$ cat config.mk
export PLATFORM = asap7
export DESIGN_NAME = svpwm_scheduler
export DESIGN_NICKNAME = d
export VERILOG_FILES = /design/src/rtl/svpwm_scheduler.sv
export SDC_FILE = /design/constraint.sdc
export NUM_CORES = 1
export LEC_CHECK = 0
export BUFFER_PORTS_ARGS = -buffer_cell BUFx2_ASAP7_75t_R
export CORE_MARGIN = 1
export CORE_UTILIZATION = 30
export CORNER = BC
export DETAILED_ROUTE_END_ITERATION = 8
export GPL_TIMING_DRIVEN = 0
export SKIP_LAST_GASP = 1
export SYNTH_ARGS = -nofsm -noshare
export SYNTH_HDL_FRONTEND = slang
export SYNTH_SLANG_ARGS = --single-unit
$ cat constraint.sdc
# times in ps, capacitances in fF
create_clock -name clk -period 315 [get_ports clk]
set_clock_uncertainty 20 [all_clocks]
set_input_delay 63 -clock clk [delete_from_list [all_inputs] [get_ports clk]]
set_output_delay 63 -clock clk [all_outputs]
set_load 2 [all_outputs]
$ cat src/rtl/svpwm_scheduler.sv
// Sequences the SVPWM datapath: centre-aligned carrier, double-buffered duty
// triplets applied at the valley, and dead-time gate drive with sticky fault.
module svpwm_scheduler #(
  parameter int WIDTH    = 8,
  parameter int CNT_MAX  = 255,
  parameter int DEADTIME = 4
) (
  input  logic             clk,
  input  logic             rst,
  input  logic             en,
  input  logic             fault,
  input  logic             fault_clr,
  input  logic             duty_valid,
  output logic             duty_ready,
  input  logic [WIDTH-1:0] da_on,
  input  logic [WIDTH-1:0] db_on,
  input  logic [WIDTH-1:0] dc_on,
  output logic             sample_req,
  output logic             update,
  output logic [WIDTH-1:0] cnt,
  output logic             gate_ah,
  output logic             gate_al,
  output logic             gate_bh,
  output logic             gate_bl,
  output logic             gate_ch,
  output logic             gate_cl,
  output logic             in_fault
);
  localparam int DT_W = (DEADTIME < 2) ? 1 : $clog2(DEADTIME + 1);
  localparam logic [WIDTH-1:0] PEAK = WIDTH'(CNT_MAX);
  localparam logic [DT_W-1:0] DT_LOAD = (DEADTIME == 0) ? '0 : DT_W'(DEADTIME - 1);

  typedef enum logic [1:0] {IDLE, RUN, FAULT} state_t;

  state_t           state;
  logic             dir_down;
  logic             pend_full;
  logic             upd_r;
  logic [WIDTH-1:0] duty_in [3];
  logic [WIDTH-1:0] pend [3];
  logic [WIDTH-1:0] act [3];
  logic [2:0]       ref_p1;
  logic [2:0]       ref_p2;
  logic [2:0]       gh;
  logic [2:0]       gl;
  logic [DT_W-1:0]  dt [3];
  logic             xfer;
  logic             valley;
  logic             run_next;

  assign duty_in[0] = da_on;
  assign duty_in[1] = db_on;
  assign duty_in[2] = dc_on;

  assign duty_ready = !rst && !pend_full && (state != FAULT);
  assign xfer       = duty_valid && duty_ready;
  assign valley     = (state == RUN) && (cnt == '0);
  assign sample_req = valley;
  assign update     = upd_r;
  assign in_fault   = (state == FAULT);
  assign run_next   = (state == RUN) && en && !fault;

  assign gate_ah = gh[0];
  assign gate_al = gl[0];
  assign gate_bh = gh[1];
  assign gate_bl = gl[1];
  assign gate_ch = gh[2];
  assign gate_cl = gl[2];

  // Stage p0: control FSM, carrier and duty double buffer
  always_ff @(posedge clk) begin
    if (rst) begin
      state     <= IDLE;
      cnt       <= '0;
      dir_down  <= 1'b0;
      pend_full <= 1'b0;
      upd_r     <= 1'b0;
      for (int i = 0; i < 3; i++) begin
        act[i]  <= '0;
        pend[i] <= '0;
      end
    end else begin
      upd_r <= 1'b0;
      if (fault) begin
        state     <= FAULT;
        cnt       <= '0;
        dir_down  <= 1'b0;
        pend_full <= 1'b0;
        for (int i = 0; i < 3; i++) act[i] <= '0;
      end else begin
        // The handshake blocks transfers while pending is full, so these never collide.
        if (valley && pend_full) begin
          for (int i = 0; i < 3; i++) act[i] <= pend[i];
          pend_full <= 1'b0;
          upd_r     <= 1'b1;
        end else if (xfer) begin
          for (int i = 0; i < 3; i++) pend[i] <= duty_in[i];
          pend_full <= 1'b1;
        end
        case (state)
          IDLE: if (en) state <= RUN;
          RUN: begin
            if (!en) begin
              state    <= IDLE;
              cnt      <= '0;
              dir_down <= 1'b0;
            end else if (!dir_down) begin
              if (cnt == PEAK) begin
                cnt      <= PEAK - WIDTH'(1);
                dir_down <= 1'b1;
              end else begin
                cnt <= cnt + WIDTH'(1);
              end
            end else if (cnt == '0) begin
              cnt      <= WIDTH'(1);
              dir_down <= 1'b0;
            end else begin
              cnt <= cnt - WIDTH'(1);
            end
          end
          FAULT: if (fault_clr) state <= IDLE;
          default: state <= IDLE;
        endcase
      end
    end
  end

  // Stage p1: carrier compare; stage p2: edge detect and dead-time gate drive
  always_ff @(posedge clk) begin
    for (int i = 0; i < 3; i++) begin
      if (rst) begin
        ref_p1[i] <= 1'b0;
        ref_p2[i] <= 1'b0;
        gh[i]     <= 1'b0;
        gl[i]     <= 1'b0;
        dt[i]     <= '0;
      end else begin
        ref_p1[i] <= (state == RUN) && (act[i] > cnt);
        ref_p2[i] <= ref_p1[i];
        if (!run_next) begin
          gh[i] <= 1'b0;
          gl[i] <= 1'b0;
          dt[i] <= '0;
        end else if (ref_p1[i] != ref_p2[i]) begin
          // An edge always (re)starts the blanking window with the new reference.
          if (DEADTIME == 0) begin
            gh[i] <= ref_p1[i];
            gl[i] <= !ref_p1[i];
          end else begin
            gh[i] <= 1'b0;
            gl[i] <= 1'b0;
            dt[i] <= DT_LOAD;
          end
        end else if (dt[i] != '0) begin
          gh[i] <= 1'b0;
          gl[i] <= 1'b0;
          dt[i] <= dt[i] - DT_W'(1);
        end else begin
          gh[i] <= ref_p1[i];
          gl[i] <= !ref_p1[i];
        end
      end
    end
  end

endmodule

==> results.md, run 1 <==
- Run status: finished, final reports clean
- Total power: 747 uW
- Reg area: 23.9 um^2
- Rel. slew slack: 0.810
- Initial core utilization: 0.307
- Top-count cell post-synth: DFFHQNx1
- Top-area cell type share of the netlist area: 0.407
- Vias: 3943
- Nets: 512
- Slew Limit Fails: 0
- Clock transition at path regs: 19 ps
- DR WL M4: 75 um
- CTS resizes: 0
- Port bufs: 47
- Core region area: 192 um^2
- CTS tree: done
- CTS max path bufs: 2
- Mean Syn Cell Area: 0.139 um^2
- Leakage Power: 43.0 nW
- Critical Path Max Stage Delay: 40 ps
- Diodes inserted: 0
- RD Place Congestion: 0.535
- Mapped Nets: 454
- H-tree depth: 3
- Synth Cell Area: 58.8 um^2
- Chip Height: 16.0 um
- Worst path slowest cell: DFFHQNx1
- Worst hold-check path type: in -> reg
- Commonest cells in the netlist: DFFHQNx1 (82), INVx1 (58), OAI21x1 (33), OR3x1 (33), OAI22x1 (27)
- # Post-CTS Setup Buffers: 0
- CTS Sinks: 82
- Req. time, crit path: 232 ps
- Peak VDD IR: 0.00275 V
- Die area: 256 um^2
- Vias in the first global route: 3833
- CP arrival: 215 ps
- Drt first pass iters: 4
- Via density: 6.69
- DIE WIDTH: 16.0 um
- Area of the multi-input gates: 29.5 um^2
- Critical Path Start Type: register
- Grt ovf: 0
- Ports: 48
- P per Cell Area: 11100 mW/mm^2
- Final setup viols: 0
- CP cell instances: BUFx6f, AND4x1, BUFx6f, AND3x4, AND4x1, BUFx2
- WL M2: 470 um
- Clock root cell: BUFx4
- Synth Instances: 424
- Num CTS Buffers: 9
- Reg2reg setup slack: 62 ps
- Largest cells by area after synthesis: DFFHQNx1 (41%), OAI22x1 (6.7%), XNOR2x2 (6.5%)
- Fraction of layout cells with a size suffix above 1: 0.318
- GRT Overall Usage: 0.0577
- Largest net degree at the start of global routing: 14
- RSZ-0062 raised after global routing: no
- DRC: 0
- Tightest Pin Transition: 60.8 ps
- Synth area leader: DFFHQNx1
- Max FO, Critical Path: 10
- Synth warn: 1
- Main flop type after synthesis: DFFHQNx1
- Hold-fix buffers, CTS: 0
- Starting DRC count in detailed routing: 59
- Layout fillers: 941
- WL final: 1.17 mm
- Post-Route Setup TNS: 0 ps
- Synth unique cells: 32
- Critical Setup Path Class: reg -> out
- First-pass GRT wire length: 1.89 mm
- Seq cells post-synth: 82
- Number of cell rows: 51
- Seq/Total Area, Yosys: 0.407
- Final count of hold timing violations: 0
- Tmin final: 298 ps
- Async SR Flop Fraction: 0
- Crit. End Element: output port
- Fmax: 3350 MHz
- Skew-Pair Late Insertion Delay: 48 ps
- Wire per inst: 1.98 um
- Final antenna-violating net count: 0
- Area Overhead vs Synth: 14.4%
- Detailed placement HPWL: 890 um
- Fin crit share: 0.947
- M3 WL: 581 um
- Max Cap Violations: 0
## flip-flops by register name, summed over array words and instances (netlist names)
| signal | flops |
|---|---|
| dir_down | 1 |
| gh | 3 |
| gl | 3 |
| state | 2 |
| ref_p1 | 3 |
| dt | 9 |
| cnt | 8 |
| pend | 24 |
| pend_full | 1 |
| act | 24 |
| ref_p2 | 3 |
| update | 1 |
## layer usage
layer / share of wire / GRT usage / vias up
M6: 0 / 0 / 0
M5: 0.035 / 0.0184 / 0
M7: 0 / 0 / -
M1: - / - / 1590
M2: 0.40 / 0.122 / 2145
M4: 0.064 / 0.0233 / 42
M3: 0.50 / 0.117 / 166
## placed cells by master (no fill, tap or decap)
cell type	Yosys	layout
OAI21x1	33	33
OR5x1	2	2
NAND2x1	13	13
OR2x2	7	7
AND2x2	3	3
AOI221x1	3	3
AND5x2	1	1
XNOR2x2	24	24
DFFHQNx1	82	82
BUFx2	18	65
MAJx2	2	2
BUFx4	0	9
NOR3x1	1	1
OAI22x1	27	27
AOI211x1	3	3
OA21x2	5	5
AND3x1	12	12
AO32x1	5	5
AND4x1	12	12
BUFx12f	2	2
NOR2x1	18	18
INVx1	58	58
OR3x1	33	33
BUFx6f	7	7
BUFx24	0	1
BUFx12	0	1
AOI22x1	1	1
AOI21x1	7	7
AO21x1	16	16
OA211x2	20	20
AO22x1	3	3
INVx3	0	2
BUFx4f	0	3
NAND2x2	1	1
XOR2x2	1	1
AND3x4	1	1
AND5x1	3	3
## power by group
part	switching (mW)	internal [mW]	leakage, nW
Combinational	0.0259	0.0215	27.8
Sequential	0.00542	0.400	13.5
Clock	0.137	0.158	1.73
## worst max-delay path: cells and delay by family, from the launching register on
family                 cells  cell delay, ps
buffers and inverters      3              50
AND/OR/NAND/NOR            3              73
flip-flops                 1              40
## through the flow
step	instance area (um^2)	hold WS, ps	utilization	setup WS (ps)	cells
2_1_floorplan	58.8	13.6	-	77.8	424
3_3_place_gp	65.2	14.9	0.340	62.9	573
3_5_place_dp	65.2	14.4	0.340	60.9	573
4_1_cts	67.3	1.30	0.351	14.7	589
5_1_grt	67.3	0.573	0.351	7.96	589
6_report	67.3	4.05	0.351	16.8	589
## worst paths after layout
check	end	cells after the start	startpoint
max	sample_req	6	cnt[1]$_SDFFE_PP0P_
min	pend[0][2]$_SDFFCE_PN0P_	3	da_on[2]
max reg2reg	act[0][18]$_SDFFCE_PN0P_	8	cnt[1]$_SDFFE_PP0P_
min reg2reg	act[0][22]$_SDFFCE_PN0P_	1	pend[0][22]$_SDFFCE_PN0P_
## final cells by class
class                      count  area share
buffer                        27      0.0425
clock buffer                  14      0.0288
clock inverter                 2     0.00217
inverter                      58      0.0377
multi-input combinational    257       0.438
sequential                    82       0.355
tap                          102      0.0442
timing repair buffer          47      0.0509
## cells by family (layout without fill, tap and decap cells)
family | Yosys count | in the layout | share of synthesized area
AOI/OAI and AO/OA | 123 | 123 | 0.257
DFF | 82 | 82 | 0.407
adders and majority gates | 2 | 2 | 0.00446
and+or+nand+nor | 107 | 107 | 0.172
xor gates and xnor gates | 25 | 25 | 0.0682
buffers and inverters | 85 | 148 | 0.0917
No activity file was read; power rests on OpenSTA's default activity.
==> inputs of run 2 (changes only) <==
Settings changed: GPL_TIMING_DRIVEN 0 to 1.
==> run 2 against run 1 <==
Effect of this change: critical path depth is 2 lower; die area stayed put; combinational power down 11%; clock power grew 2%; final area is 2.8% lower; final cell count is 2.7% lower; core utilization down 0.98 points; clock-buffer cell count shrank 1; sequential share of layout area is 1.0 points higher; power about the same; routed wire length down 5.4%; largest cell class unchanged; register-to-register slack got worse by 8 ps.
==> results.md, run 2 (synthesis gave the netlist of run 1 again) <==
- Via density: 6.72
- Diodes inserted: 0
- Fraction of layout cells with a size suffix above 1: 0.295
- Reg2reg setup slack: 54 ps
- Worst path slowest cell: DFFHQNx1
- Layout fillers: 891
- Pre-CTS WS: 59.6 ps
- DRC: 0
- RD Place Congestion: 0.533
- Grt ovf: 0
- Crit. End Element: output port
- Worst hold-check path type: in -> reg
- Slew Limit Fails: 0
- CTS tree: done
- Fmax: 3430 MHz
- DIE WIDTH: 16.0 um
- Critical Setup Path Class: reg -> out
- Clock transition at path regs: 22 ps
- Tightest Pin Transition: 140 ps
- Initial core utilization: 0.307
- Number of cell rows: 51
- Vias: 3849
- Most common cell after layout, fill and taps aside: DFFHQNx1
- Num CTS Buffers: 9
- Req. time, crit path: 232 ps
- Rel. slew slack: 0.563
- CP bufs+invs: 1
- GRT Overall Usage: 0.0540
- Leakage Power: 40.1 nW
- Clock root cell: BUFx4
- CP cell instances: AND4x1, AND3x4, AND4x1, BUFx2
- Vias in the first global route: 3645
- Max Cap Violations: 0
- Critical Path Start Type: register
- Port bufs: 47
- Critical Path Max Stage Delay: 62 ps
- Chip Height: 16.0 um
- Final setup viols: 0
- Wire per inst: 1.93 um
- Largest net degree at the start of global routing: 29
- Tmin final: 292 ps
- CTS resizes: 0
- Top flop regs: act: 24 flops, pend: 24 flops, dt: 9 flops
- Nets: 496
- P per Cell Area: 11400 mW/mm^2
- Fin crit share: 0.925
- Skew-Pair Late Insertion Delay: 50 ps
- WL final: 1.11 mm
- CP arrival: 209 ps
- Max FO, Critical Path: 9
- Core region area: 192 um^2
- Run status: finished, final reports clean
- Most frequent cells in the layout: DFFHQNx1 (82), INVx1 (58), BUFx2 (49)
- Die area: 256 um^2
- Final setup margin: 23.5 ps
- Area Overhead vs Synth: 11.2%
- CP most frequent cell: AND4x1
- CTS Sinks: 82
- H-tree depth: 3
- RSZ-0062 raised after global routing: no
- Ports: 48
- Peak VDD IR: 0.00465 V
- Crit path max-delay family: simple AND/OR/NAND/NOR gates
- Starting DRC count in detailed routing: 71
- Detailed placement HPWL: 850 um
- First-pass GRT wire length: 1.78 mm
- Drt first pass iters: 4
- Final count of hold timing violations: 0
- Post-Route Setup TNS: 0 ps
- CTS max path bufs: 2
- Final antenna-violating net count: 0
[run 2: cell count changes in the layout (fill, tap and decap cells not counted), sizes merged]
cell  previous run  this run
INV             60        61
BUF             88        71
[run 2: layer usage]
layer / vias to the layer above / GRT usage / share of wire / wire length (um)
M1: 1558 / - / - / -
M4: 45 / 0.0262 / 0.087 / 96
M2: 2047 / 0.114 / 0.39 / 430
M6: 0 / 0 / 0 / 0
M7: - / 0 / 0 / 0
M3: 199 / 0.104 / 0.48 / 531
M5: 0 / 0.0201 / 0.043 / 48
[run 2: what timing repair did]
action                    CTS  global route
hold buffers                0             2
hold endpoints to repair    0             2
setup buffers               0             0
[run 2: path summary, 6_finish.rpt]
path                                            endpoint                     start  cells after the start
worst max-delay path                          sample_req       cnt[2]$_SDFFE_PP0P_                      4
worst min-delay path            pend[0][1]$_SDFFCE_PN0P_                  da_on[1]                      3
worst max register to register  act[0][21]$_SDFFCE_PN0P_       cnt[2]$_SDFFE_PP0P_                      5
worst min register to register   act[0][5]$_SDFFCE_PN0P_  pend[0][5]$_SDFFCE_PN0P_                      1
[run 2: final cells by class]
class | count | area [um^2] | share of cell area
Clock buffer | 13 | 1.82 | 0.0279
Clock inverter | 3 | 0.306 | 0.00468
Inverter | 58 | 2.54 | 0.0388
Multi-Input combinational cell | 257 | 29.5 | 0.451
Sequential cell | 82 | 23.9 | 0.366
Tap cell | 102 | 2.97 | 0.0455
Timing Repair Buffer | 58 | 4.36 | 0.0666
[run 2: through the flow]
stage	instances	power, mW	instance area, um^2	util	hold WS [ps]
final	573	0.747	65.4	0.341	3.45
after floorplan	424	0.454	58.8	-	13.6
after global placement	555	0.463	63.1	0.329	14.9
after CTS	571	0.751	65.3	0.340	1.62
after detailed placement	555	0.463	63.1	0.329	14.6
after global routing	573	0.765	65.4	0.341	0.0403
[run 2: where the power goes]
part	internal [mW]	total, mW	switching, mW
Sequential	0.399	0.405	0.00552
Combinational	0.0180	0.0425	0.0245
Clock	0.154	0.299	0.145
Total	0.572	0.747	0.175
[run 2: worst register-to-register path, stage delays in order, from the launching register on]
cell and delay [ps]:
DFFHQNx1 62, AND4x1 32, AND3x4 25, AND5x2 33, NAND2x2 35, OAI22x1 40
